$ cat src/rtl/keypad_pkg.sv
// rtl/keypad_pkg.sv - shared types and constants for the 4x4 keypad scanner
package keypad_pkg;

  typedef enum logic [1:0] {
    SCAN,
    DEBOUNCE,
    HELD
  } state_e;

  localparam int ROWS   = 4;
  localparam int COLS   = 4;
  localparam int CODE_W = 4;

  localparam logic [ROWS-1:0] ROW_IDLE = 4'b1111;

endpackage

$ cat src/rtl/keypad_tick_gen.sv
// rtl/keypad_tick_gen.sv - scan tick divider, one-cycle tick when the counter sits at SCAN_DIV-1
module keypad_tick_gen #(
  parameter int SCAN_DIV = 50000
) (
  input  logic clock,
  input  logic reset,
  output logic tick
);

  localparam int CW = (SCAN_DIV > 1) ? $clog2(SCAN_DIV) : 1;
  localparam logic [CW-1:0] LAST = CW'(SCAN_DIV - 1);

  logic [CW-1:0] cnt_q, cnt_d;

  always_comb begin
    tick  = (cnt_q == LAST);
    cnt_d = tick ? '0 : cnt_q + 1'b1;
  end

  always_ff @(posedge clock) begin
    if (reset) begin
      cnt_q <= '0;
    end else begin
      cnt_q <= cnt_d;
    end
  end

endmodule

$ cat src/rtl/keypad_scanner.sv
// rtl/keypad_scanner.sv - 4x4 keypad row scanner with debounce and single-key rollover
// Optional auto-repeat of key_valid while a key is held is enabled by defining KEY_REPEAT_EN.
module keypad_scanner
  import keypad_pkg::*;
#(
  parameter int SCAN_DIV       = 50000,
  parameter int DEBOUNCE_TICKS = 8,
  parameter int REPEAT_TICKS   = 25
) (
  input  logic        clock,
  input  logic        reset,
  input  logic [3:0]  keypad_col,
  output logic [3:0]  keypad_row,
  output logic [3:0]  key_code,
  output logic        key_valid,
  output logic        key_held
);

  localparam int RW = $clog2(ROWS);
  localparam int KW = $clog2(COLS);
  localparam int DW = $clog2(DEBOUNCE_TICKS + 1);
  localparam logic [DW-1:0] DEB_LAST = DW'(DEBOUNCE_TICKS);
`ifdef KEY_REPEAT_EN
  localparam int PW = $clog2(REPEAT_TICKS + 1);
  localparam logic [PW-1:0] REP_LAST = PW'(REPEAT_TICKS);
`endif

  logic              tick;
  logic [COLS-1:0]   sync1_q, sync2_q;
  state_e            state_q, state_d;
  logic [RW-1:0]     row_q, row_d;
  logic [CODE_W-1:0] cand_q, cand_d;
  logic [DW-1:0]     cnt_q, cnt_d;
  logic [CODE_W-1:0] code_q, code_d;
  logic              valid_q, valid_d;
  logic              held_q, held_d;
`ifdef KEY_REPEAT_EN
  logic [PW-1:0]     rep_q, rep_d;
`endif

  logic              key_present;
  logic [KW-1:0]     col_idx;
  logic [CODE_W-1:0] sample_code;
  logic              accept;

  keypad_tick_gen #(
    .SCAN_DIV (SCAN_DIV)
  ) u_tick_gen (
    .clock (clock),
    .reset (reset),
    .tick  (tick)
  );

  // Columns are asynchronous; only sync2_q is ever looked at.
  always_ff @(posedge clock) begin
    if (reset) begin
      sync1_q <= '1;
      sync2_q <= '1;
    end else begin
      sync1_q <= keypad_col;
      sync2_q <= sync1_q;
    end
  end

  // Lowest pressed column wins.
  always_comb begin
    key_present = ~&sync2_q;
    col_idx     = '0;
    for (int c = COLS - 1; c >= 0; c--) begin
      if (!sync2_q[c]) col_idx = KW'(c);
    end
    sample_code = {row_q, col_idx};
  end

  always_comb begin
    state_d = state_q;
    row_d   = row_q;
    cand_d  = cand_q;
    cnt_d   = cnt_q;
    code_d  = code_q;
    valid_d = 1'b0;
    held_d  = held_q;
    accept  = 1'b0;
`ifdef KEY_REPEAT_EN
    rep_d   = rep_q;
`endif

    if (tick) begin
      unique case (state_q)
        SCAN: begin
          if (!key_present) begin
            row_d = row_q + 1'b1;
          end else begin
            cand_d = sample_code;
            cnt_d  = DW'(1);
            if (DEB_LAST == DW'(1)) accept = 1'b1;
            else state_d = DEBOUNCE;
          end
        end
        DEBOUNCE: begin
          if (key_present && (sample_code == cand_q)) begin
            cnt_d = cnt_q + 1'b1;
            if (cnt_q + 1'b1 == DEB_LAST) accept = 1'b1;
          end else begin
            state_d = SCAN;
          end
        end
        HELD: begin
`ifdef KEY_REPEAT_EN
          if (rep_q + 1'b1 == REP_LAST) begin
            valid_d = 1'b1;
            rep_d   = '0;
          end else begin
            rep_d = rep_q + 1'b1;
          end
`endif
          // Any key at all, even a different one on the frozen row, restarts release debounce.
          if (key_present) begin
            cnt_d = '0;
          end else if (cnt_q + 1'b1 == DEB_LAST) begin
            cnt_d   = '0;
            held_d  = 1'b0;
            state_d = SCAN;
            row_d   = row_q + 1'b1;
`ifdef KEY_REPEAT_EN
            rep_d   = '0;
`endif
          end else begin
            cnt_d = cnt_q + 1'b1;
          end
        end
        default: state_d = SCAN;
      endcase
    end

    if (accept) begin
      code_d  = sample_code;
      valid_d = 1'b1;
      held_d  = 1'b1;
      cnt_d   = '0;
      state_d = HELD;
`ifdef KEY_REPEAT_EN
      rep_d   = '0;
`endif
    end
  end

  always_ff @(posedge clock) begin
    if (reset) begin
      state_q <= SCAN;
      row_q   <= '0;
      cand_q  <= '0;
      cnt_q   <= '0;
      code_q  <= '0;
      valid_q <= 1'b0;
      held_q  <= 1'b0;
`ifdef KEY_REPEAT_EN
      rep_q   <= '0;
`endif
    end else begin
      state_q <= state_d;
      row_q   <= row_d;
      cand_q  <= cand_d;
      cnt_q   <= cnt_d;
      code_q  <= code_d;
      valid_q <= valid_d;
      held_q  <= held_d;
`ifdef KEY_REPEAT_EN
      rep_q   <= rep_d;
`endif
    end
  end

  assign keypad_row = ROW_IDLE & ~(ROWS'(1) << row_q);
  assign key_code   = code_q;
  assign key_valid  = valid_q;
  assign key_held   = held_q;

endmodule
$ cat config.mk
export PLATFORM = asap7
export DESIGN_NAME = keypad_scanner
export DESIGN_NICKNAME = d
export VERILOG_FILES = /design/src/rtl/keypad_pkg.sv /design/src/rtl/keypad_tick_gen.sv /design/src/rtl/keypad_scanner.sv
export SDC_FILE = /design/constraint.sdc
export NUM_CORES = 1
export LEC_CHECK = 0
export CAP_MARGIN = 20
export CORE_MARGIN = 3
export CORE_UTILIZATION = 35
export CORNER = BC
export CTS_CLUSTER_DIAMETER = 20
export DETAILED_ROUTE_END_ITERATION = 8
export DONT_BUFFER_PORTS = 1
export PLACE_DENSITY = 0.59
export SETUP_SLACK_MARGIN = 2.0
export SYNTH_ARGS = -nofsm -noshare
export SYNTH_HDL_FRONTEND = slang
export SYNTH_SLANG_ARGS = --single-unit
$ cat constraint.sdc
# times in ps, capacitances in fF
create_clock -name clock -period 340 [get_ports clock]
set_input_delay 68 -clock clock [delete_from_list [all_inputs] [get_ports clock]]
set_output_delay 68 -clock clock [all_outputs]
set_load 10 [all_outputs]
After elaboration in Yosys (flattened, before gate mapping)
Index checks and enable logic that the tools add are counted.
Word-level totals
  logic and storage cells: 80
  input port bits: 6
  register bits after elaboration: 42
  output and inout bits: 10
Operators by class
  shift-type cells: 1
  equality and inequality tests: 15
  add/sub/neg operators: 3
  muxes and demuxes: 30
  bitwise operators: 2
  reductions and logical operators: 18
Operators with widths (count)
  2-bit two-way mux: 13
  16-bit by 1-bit adder with 16-bit output (second input constant): 1
  16-bit == test (second input constant): 1
  4-bit two-way mux: 4
  5-bit AND reduction: 3
  2-bit inequality test (second input constant): 6
  3-bit inequality test (second input constant): 4
  4-bit one-hot mux with 3 select lines: 1
  4-bit AND reduction: 3
  1-bit two-way mux: 10
  2-bit nonzero test: 5
  2-bit one-hot mux with 3 select lines: 1
  4-bit by 1-bit adder with 4-bit output (second input constant): 1
  4-bit == test: 1
  4-bit == test (second input constant): 1
  4-bit NOT: 1
  2-bit one-hot mux with 2 select lines: 1
  2-bit OR reduction: 2
  1-bit by 2-bit << shifter with 4-bit output (first input constant): 1
  3-bit AND reduction: 1
  3-bit nonzero test: 1
  2-bit by 1-bit adder with 2-bit output (second input constant): 1
  2-bit by 1-bit == test with 1-bit output (second input constant): 1
  2-bit == test (second input constant): 1
  4 further kinds: 4

Logic depth before layout (Yosys ltp)
Gate-level depths: netlist of run 1.
  depth after elaboration: 11
  gate-level depth with buffers: 8
  depth with buffers taken out: 7

Hierarchy
A second synthesis of run 1 with hierarchy kept.
Second synthesis, totals
  cell total of the unflattened synthesis: 221
  area, all modules: 30.035 µm²
Modules (own cells, without submodules)
  keypad_scanner: sequential area each 7.582 µm², times used 1, area each 19.318 µm², cells each 145
  keypad_tick_gen: sequential area each 4.666 µm², times used 1, area each 10.716 µm², cells each 76

Worst setup path after synthesis of run 1
OpenSTA, ideal clock, no wires.
  kind: flip-flop to flip-flop
  start: register u_tick_gen.cnt_q[0]
  end: register u_tick_gen.cnt_q[15]
  path slack: 77.9 ps
  clock period less this slack: 262.1 ps
  path buffers: 0
  stages on the path, launching flop included: 8
  data arrival time: 247.2 ps
  setup time: 14.9 ps
  data required time: 325.1 ps
  cell sequence: DFFHQNx1 OR4x1 OR5x1 OR4x1 OR3x2 OR3x1 XNOR2x1 AND2x4
Between the ends
  word-level cells in the longest chain between the ends: 2
  elaborated cells on any way between the ends: 3
  classes of those cells: add/sub (1); eq/ne (1); reduce/logical (1)
Ends and longest elaborated chain
  start, declared: RTL line keypad_tick_gen.sv:13  | logic [CW-1:0] cnt_q, cnt_d;
  start signal, assigned: RTL line keypad_tick_gen.sv:24  | cnt_q <= cnt_d;
  branches (longest 2 deep; another with 16-bit by 1-bit adder with 16-bit output)
Several ways; the timed one is not identified.
A chain may end at the register's enable or synchronous reset.

Worst setup path after layout of run 1
Ends and elaborated chain as after synthesis.

==> results of run 1 <==
-- power groups by stage --
stage               clock, mW  sequential (mW)  combinational [mW]
detailed placement          0            0.198              0.0146
global route            0.173            0.191              0.0155
floorplan                   0            0.197              0.0149
finish                  0.167            0.190              0.0146
global placement            0            0.198              0.0147
CTS                     0.169            0.190              0.0147
-- routing by layer --
metal | wire [um] | track usage (%)
M2 | 195 | 5.281
M3 | 182 | 3.911
M4 | 22 | 1.044
M5 | 23 | 1.060
M6 | 0 | 0
M7 | 0 | 0
-- metrics by stage --
| step | area [sq um] | total power, mW | std cells |
|---|---|---|---|
| detailed placement | 29.23 | 0.2122 | 267 |
| finish | 30.55 | 0.3721 | 275 |
| CTS | 30.55 | 0.3744 | 275 |
| global route | 30.55 | 0.3795 | 275 |
| floorplan | 28.02 | 0.2124 | 212 |
| global placement | 29.23 | 0.2122 | 267 |
-- Yosys cell counts --
library cell / n
OA221x2: 1
INVx1: 23
OR2x2: 11
NOR2x1: 7
XOR2x2: 1
AND2x2: 10
BUFx2: 9
AOI211x1: 1
OR3x1: 8
AND3x1: 15
OA211x2: 7
AND4x1: 7
DFFHQNx1: 42
AOI21x1: 8
AND5x1: 2
OR3x2: 1
OA21x2: 6
OAI22x1: 4
NAND2x1: 27
OAI21x1: 5
AO21x1: 5
OR4x1: 3
XNOR2x2: 5
XNOR2x1: 1
NOR3x1: 1
AND2x4: 1
OR5x1: 1
-- final cells by class --
type	count	share of cell area, %
Multi-Input combinational cell	138	46.21
Sequential cell	42	40.10
Tap cell	64	6.110
Clock buffer	7	4.057
Inverter	23	3.294
Clock inverter	1	0.2387
-- registers in the layout, indices dropped and copies added, names as in the netlist --
name,flops
u_tick_gen.cnt_q,16
cand_q,4
cnt_q,4
key_code,4
sync1_q,4
sync2_q,4
row_q,2
state_q,2
key_held,1
key_valid,1
-- final timing paths --
path                           to  cells after the start
min                      key_held                      1
min reg2reg            sync2_q[3]                      1
max          u_tick_gen.cnt_q[15]                      7
max reg2reg  u_tick_gen.cnt_q[15]                      7
-- kinds of logic after synthesis --
logic type / count (synthesis) / share of synthesized area, %
buf+inv: 32 / 5.931
simple gates: 94 / 30.70
compound gates: 37 / 15.61
xor+xnor: 7 / 4.058
flops: 42 / 43.70
==> impl_metrics.toml, run 1 <==
[status]
outcome = "finished clean"

[finish]
area_growth_syn_to_layout_pct = 9.000
final_net_count = 216
multi_input_comb_area_sq_um = 14.11
leading_cell_types_in_the_layout_fill_and_taps_excluded = "42 x DFFHQNx1, 27 x NAND2x1, 23 x INVx1"
final.fill_count = 376
area.sequential_sq_um = 12.25
antenna_cells_inserted = 0
drive_gt1_share_pct = 24.17
finalCoreUtilization_pct = 39.68
most_common_library_cell_in_the_layout_ignoring_fill_and_taps = "DFFHQNx1"

[worst_setup_path]
critical_path.startpoint = "u_tick_gen.cnt_q[0]"
crit_chain = "OR4x1 -> OR5x1 -> OR4x1 -> OR3x2 -> OR3x1 -> XNOR2x1 -> AND2x4"
critical_path.slowest_cell = "DFFHQNx1"
r2r_start = "u_tick_gen.cnt_q[0]"
reg2reg_slack_ps = 70
crit_path_max_fanout = 5
worst_ep_arrival_time_ps = 305
worstPathRequired_ps = 374
timing.critical_path.from_type = "flop"
crit_path_end_kind = "flop"
cp_common_cell = "OR4x1"
crit_type = "flop to flop"
critPathMaxStageDelay_ps = 52
worst_path_dominant_cell_family = "simple AND/OR/NAND/NOR gates"
crit_buf_inv = 0

[sta]
slew_viol_final = 0
finalHoldWorstSlack_ps = 17.46
setup-tns-final_ps = 0
timing.slew.headroom_pct = 73.31
final-setup-viol-count = 0
clock.fmax_mhz = 3698
fin_crit_ps = 270.4
final_critical_path_setup_slack_ps = 69.58
timing.final.crit_share_pct = 79.53
worst_margin_pin_slew_ps = 85.40
finalHoldViolCount = 0
finalClockSkew_ps = 4.452
grt_setup_unrepaired = "no"

[route]
detail_route.iter0.violations = 20
drt-vias-per-instance = 5.909
drc_errors = 0
final_antenna_net_count = 0
post_drt_wl_per_cell_um = 1.545
routed_wl_um = 425
drt_first_pass_iters = 2
vias = 1625

[power]
power_per_cell_area_nw_per_um2 = 12180
power_frac_comb_pct = 3.9
pwr-share-clk_pct = 44.9
share_of_total_power_in_sequential_cells_pct = 51.1
p_sw_mw = 0.07733
peakVddDrop_mv = 3.255
power_switching_share_pct = 20.78
internal-power_mw = 0.2948
power.leakage_nw = 18.80

[grt]
gr-total-overflow = 0
via_count_of_the_first_global_routing_pass = 1518
grt_start_max_net_pins = 17
grt_first_pass_wirelength_um = 679
grtUsageTotal_pct = 2.301

[synth]
net_count_after_synthesis = 218
post_synthesis_instance_area_sq_um = 28.02
synthesis.instances = 212
syn_area_per_cell_sq_um = 0.1322
synth_top_area_cell = "DFFHQNx1"
synth.top_cells.by_area = "DFFHQNx1 44%, NAND2x1 8.4%, AND3x1 4.7%"
yosysUniqueCellTypes = 27
yosysSeqAreaShare_pct = 43.70
synth_top_area_share_pct = 43.70
yosysWarningCount = 1
synth.ff_latch_count = 42

[clock_network]
clkLatencyLatePin_ps = 42
postCtsResizedCells = 0
clk_root_buffer_cell = "BUFx2"
tritoncts_num_sinks = 42
tritoncts.num_buffers = 5
post_cts_hold_buffer_count = 0
htreeDepth = 2
clock_tree_from_tritoncts = "built"
cts.reportedPaths.clkPinSlew_ps = 32
cts_setup_buffers = 0
cts-root-to-sink-buffers = 2

[hold_path]
min_from = "reset"
worst_hold_path_type = "input port to flop"

[die]
effective_utilization_at_floorplan_pct = 36.40
die_width_um = 14.95
floorplan.die_area_sq_um = 223.4
num_rows = 32
ioPinCount = 16
die_h_um = 14.95
core_area_sq_um = 76.98

[placed_design]
dp_slack_ps = 69.27
port-buffer-count = 0
gp_congestion = 0.5246
dpl.hpwl_um = 323

[run]
drv_cap = 0
(Power assumes the default switching activity.)
==> run 2, diff against run 1 <==
Settings changed: PLACE_DENSITY 0.59 to 0.61.
Clock period 340 ps to 245 ps, I/O delays scaled along.
==> impl_metrics.toml, run 2 (same netlist as run 1, synthesis figures left out) <==
[run]
drv_cap = 0

[finish]
largest_reg_flops = 16
registers.top_by_ff_count = "u_tick_gen.cnt_q"
final_net_count = 229
area_growth_syn_to_layout_pct = 11.71
drive_gt1_share_pct = 29.02
most_common_library_cell_in_the_layout_ignoring_fill_and_taps = "DFFHQNx1"
finalNonFillerCells = 288
leading_cell_types_in_the_layout_fill_and_taps_excluded = "42 x DFFHQNx1, 27 x NAND2x1, 23 x INVx1"
antenna_cells_inserted = 0

[route]
vias = 1697
drt_first_pass_iters = 3
drc_errors = 0
routed_wl_um = 442
detail_route.iter0.violations = 31
drt-vias-per-instance = 5.892
post_drt_wl_per_cell_um = 1.535
final_antenna_net_count = 0

[die]
die_width_um = 14.95
die_h_um = 14.95
floorplan.die_area_sq_um = 223.4
num_rows = 32
core_area_sq_um = 76.98
ioPinCount = 16
effective_utilization_at_floorplan_pct = 36.40

[status]
outcome = "finished clean"

[sta]
timing.slew.headroom_pct = 73.65
final_critical_path_setup_slack_ps = 21.46
timing.final.crit_share_pct = 91.24
slew_viol_final = 0
fin_crit_ps = 223.5
finalClockSkew_ps = 3.897
grt_setup_unrepaired = "no"
worst_margin_pin_slew_ps = 84.31
finalHoldViolCount = 0
clock.fmax_mhz = 4473
final-setup-viol-count = 0
setup-tns-final_ps = 0

[clock_network]
cts_setup_buffers = 0
clk_root_buffer_cell = "BUFx2"
tritoncts_num_sinks = 42
clock_tree_from_tritoncts = "built"
cts-root-to-sink-buffers = 2
htreeDepth = 2
postCtsResizedCells = 0
cts.reportedPaths.clkPinSlew_ps = 29
post_cts_hold_buffer_count = 1
clkLatencyLatePin_ps = 41
tritoncts.num_buffers = 5

[grt]
gr-total-overflow = 0
via_count_of_the_first_global_routing_pass = 1597
grt_first_pass_wirelength_um = 713
grt_start_max_net_pins = 17
gr-max-usage-layer = "M2"
grtUsageTotal_pct = 2.400
m4_usage_pct = 1.061
grt_util_m2_pct = 5.445
grt.m3_usage_pct = 4.411

[power]
internal-power_mw = 0.3607
p_sw_mw = 0.1043
peakVddDrop_mv = 3.742
power_per_cell_area_nw_per_um2 = 14860
share_of_total_power_in_sequential_cells_pct = 56.7
power.leakage_nw = 20.09
power_frac_comb_pct = 4.7
pwr-share-clk_pct = 38.6
power_switching_share_pct = 22.43

[placed_design]
dp_slack_ps = 20.68
post-place-cells = 278
dpl.hpwl_um = 338.8
gp_congestion = 0.5337
port-buffer-count = 0

[worst_setup_path]
worst_ep_arrival_time_ps = 256
timing.critical_path.from_type = "flop"
critPathMaxStageDelay_ps = 50
crit_path_max_fanout = 4
worstPathRequired_ps = 278
crit_chain = "OR4x1 -> OR5x1 -> OR4x1 -> OR3x2 -> OR3x1 -> XNOR2x1 -> AND2x4"
worst_r2r_path_depth = 7
reg2reg_slack_ps = 21
crit_path_end_kind = "flop"
cp_common_cell = "OR4x1"
r2r_start = "u_tick_gen.cnt_q[1]"
critical_path.startpoint = "u_tick_gen.cnt_q[1]"
crit_type = "flop to flop"
critical_path.slowest_cell = "DFFHQNx1"
r2r-end = "u_tick_gen.cnt_q[15]"

[hold_path]
min_delay_worst_endpoint = "sync1_q[1]"
worst_hold_path_type = "input port to flop"
min_from = "keypad_col[1]"
holdPathStages = 1
run 2: changes by cell type in the layout (fill, tap and decap cells not counted):
cell | previous run | this run
AND4x1 | 7 | 6
AND4x2 | 0 | 1
BUFx2 | 5 | 8
BUFx24 | 2 | 1
BUFx3 | 0 | 11
run 2: power groups by stage:
stage / sequential (mW) / combinational [mW] / clock (mW)
final: 0.264 / 0.0220 / 0.179
after global routing: 0.264 / 0.0232 / 0.188
after floorplan: 0.274 / 0.0207 / 0
after detailed placement: 0.274 / 0.0211 / 0
after CTS: 0.264 / 0.0218 / 0.182
after global placement: 0.274 / 0.0211 / 0
run 2: layout make-up:
cell class / count / area (sq um)
Clock inverter: 1 / 0.07290
Clock buffer: 7 / 0.8748
Timing Repair Buffer: 13 / 1.108
Fill cell: 394 / 45.68
Inverter: 23 / 1.006
Multi-Input combinational cell: 138 / 14.13
Tap cell: 64 / 1.866
Sequential cell: 42 / 12.25
run 2: critical path, delay by kind of cell, from the launching register on:
kind          cells  cell delay (ps)
simple gates      6              154
flops             1               50
xor+xnor          1               11
run 2: per-stage QoR:
stage | utilization [%] | area (sq um) | total power, mW | hold slack [ps]
4_1_cts | 40.57 | 31.23 | 0.4672 | 0.02295
3_5_place_dp | 39.24 | 30.21 | 0.2950 | 30.67
2_1_floorplan | - | 28.04 | 0.2947 | 30.38
5_1_grt | 40.66 | 31.30 | 0.4755 | 4.980
6_report | 40.66 | 31.30 | 0.4650 | 8.447
3_3_place_gp | 39.24 | 30.21 | 0.2950 | 30.61
run 2: layer usage:
metal | wire length (um) | vias up | share of wire (%)
M1 | - | 728 | -
M2 | 208 | 908 | 47
M4 | 23 | 16 | 5.2
M3 | 196 | 45 | 44
M7 | 0 | - | 0
M6 | 0 | 0 | 0
M5 | 14 | 0 | 3.2
run 2: how the worst max path moves through the flow:
stage | slack (ps) | cells past startpoint | endpoint
after global placement | 23 | 7 | u_tick_gen.cnt_q[15]
after floorplan | -11 | 7 | u_tick_gen.cnt_q[15]
after CTS | 21 | 7 | u_tick_gen.cnt_q[15]
after detailed placement | 21 | 7 | u_tick_gen.cnt_q[15]
after global routing | 12 | 7 | u_tick_gen.cnt_q[15]
final | 21 | 7 | u_tick_gen.cnt_q[15]
==> run 3, diff against run 2 <==
Settings changed: CORE_UTILIZATION 35 to 45, PLACE_DENSITY 0.61 to 0.72.
==> impl_metrics.toml, run 3 (same netlist as run 1, synthesis figures left out) <==
[worst_setup_path]
worst_ep_arrival_time_ps = 262
crit_path_max_fanout = 5
crit_type = "flop to flop"
critical_path.slowest_cell = "DFFHQNx1"
cp_common_cell = "OR4x1"
worst_r2r_path_depth = 7
worstPathRequired_ps = 278
crit_path_end_kind = "flop"
critPathMaxStageDelay_ps = 53
timing.critical_path.from_type = "flop"
crit_chain = "OR4x1 -> OR5x1 -> OR4x1 -> OR3x2 -> OR3x1 -> XNOR2x1 -> AND2x4"

[power]
power.leakage_nw = 20.12
p_sw_mw = 0.1130
power_per_cell_area_nw_per_um2 = 15280
share_of_total_power_in_sequential_cells_pct = 55.6
pwr-share-clk_pct = 39.8
peakVddDrop_mv = 4.723
power_frac_comb_pct = 4.6
power_switching_share_pct = 23.79
internal-power_mw = 0.3619

[route]
m4_wirelength_um = 29
wl_m2_um = 182
final_antenna_net_count = 0
detail_route.iter0.violations = 37
drc_errors = 0
drt_first_pass_iters = 3
vias = 1730
routed_wl_um = 427
top_layer = "M5"
drt-vias-per-instance = 6.201
m3_length_um = 200
post_drt_wl_per_cell_um = 1.530

[clock_network]
tritoncts_num_sinks = 42
htreeDepth = 2
postCtsResizedCells = 0
cts_setup_buffers = 0
clkLatencyLatePin_ps = 42
tritoncts.num_buffers = 5
post_cts_hold_buffer_count = 1
clock_tree_from_tritoncts = "built"
cts.reportedPaths.clkPinSlew_ps = 32
clk_root_buffer_cell = "BUFx2"
cts-root-to-sink-buffers = 2

[status]
outcome = "finished clean"

[sta]
finalClockSkew_ps = 4.526
slew_viol_final = 0
grt_setup_unrepaired = "no"
timing.final.crit_share_pct = 93.41
fin_crit_ps = 228.8
clock.fmax_mhz = 4370
finalHoldWorstSlack_ps = 7.696
timing.slew.headroom_pct = 73.46
worst_margin_pin_slew_ps = 84.94
finalHoldViolCount = 0
final-setup-viol-count = 0

[grt]
grt_first_pass_wirelength_um = 717
grtUsageTotal_pct = 2.779
via_count_of_the_first_global_routing_pass = 1603
gr-total-overflow = 0
grt_start_max_net_pins = 17

[die]
ioPinCount = 16
floorplan.die_area_sq_um = 193.0
core_area_sq_um = 59.19
die_h_um = 13.89
num_rows = 28
effective_utilization_at_floorplan_pct = 47.34
die_width_um = 13.89

[finish]
final.fill_count = 305
final_cell_area_sq_um = 31.07
area_growth_syn_to_layout_pct = 10.87
registers.top_by_ff_count = "u_tick_gen.cnt_q"
largest_reg_flops = 16
most_common_library_cell_in_the_layout_ignoring_fill_and_taps = "DFFHQNx1"
drive_gt1_share_pct = 28.70
antenna_cells_inserted = 0
leading_cell_types_in_the_layout_fill_and_taps_excluded = "42 x DFFHQNx1, 27 x NAND2x1, 23 x INVx1"
final_net_count = 228

[hold_path]
worst_hold_path_type = "input port to flop"
holdPathStages = 1

[placed_design]
postPlaceCellArea_sq_um = 29.98
port-buffer-count = 0
dpl.hpwl_um = 334.9
gp_congestion = 0.5285

[run]
drv_cap = 0
[run 3: cell types whose count changed in the layout (fill, tap and decap cells not counted)]
| cell | before | now |
|---|---|---|
| INVx5 | 0 | 1 |
| BUFx2 | 8 | 6 |
| INVx6 | 0 | 1 |
| INVx3 | 1 | 0 |
[run 3: critical path, delay by kind of cell (launching register included)]
family | cells | cell delay [ps]
and+or+nand+nor | 6 | 156
xor gates and xnor gates | 1 | 11
DFF | 1 | 53
[run 3: power groups by stage]
stage | clock (mW) | sequential [mW] | combinational (mW)
floorplan | 0 | 0.274 | 0.0207
global placement | 0 | 0.274 | 0.0211
detailed placement | 0 | 0.274 | 0.0212
CTS | 0.191 | 0.264 | 0.0219
global route | 0.200 | 0.265 | 0.0230
finish | 0.189 | 0.264 | 0.0218
[run 3: cell type report]
class,count,area [sq um],share of cell area (%)
inverters,23,1.006,3.238
multi-input cells,138,14.13,45.47
clock buffers,6,0.8019,2.581
repair buffers,12,1.035,3.332
flip-flops and latches,42,12.25,39.42
clock inverters,2,0.2187,0.7039
well taps,56,1.633,5.256
[run 3: worst paths after layout]
kind / start / slack (ps) / end
worst max-delay path: u_tick_gen.cnt_q[0] / 16 / u_tick_gen.cnt_q[15]
worst min-delay path: keypad_col[0] / 8 / sync1_q[0]
worst max register to register: u_tick_gen.cnt_q[0] / 16 / u_tick_gen.cnt_q[15]
worst min register to register: sync1_q[0] / 29 / sync2_q[0]
[run 3: through the flow]
stage          TNS (ps)  power [mW]  std cells  worst slack, ps  util (%)
3_5_place_dp          0      0.2954        270            16.76     50.64
6_report              0      0.4749        279            16.15     52.49
3_3_place_gp          0      0.2953        270            18.97     50.64
2_1_floorplan    -11.20      0.2947        212           -11.20         -
5_1_grt               0      0.4880        279            8.959     52.49
4_1_cts               0      0.4774        279            16.43     52.49
[run 3: routing by layer]
| layer | global-route usage (%) | vias up |
|---|---|---|
| M4 | 1.138 | 19 |
| M1 | - | 727 |
| M5 | 0.9286 | 0 |
| M3 | 5.271 | 64 |
| M6 | 0 | 0 |
| M2 | 6.163 | 920 |
| M7 | 0 | - |
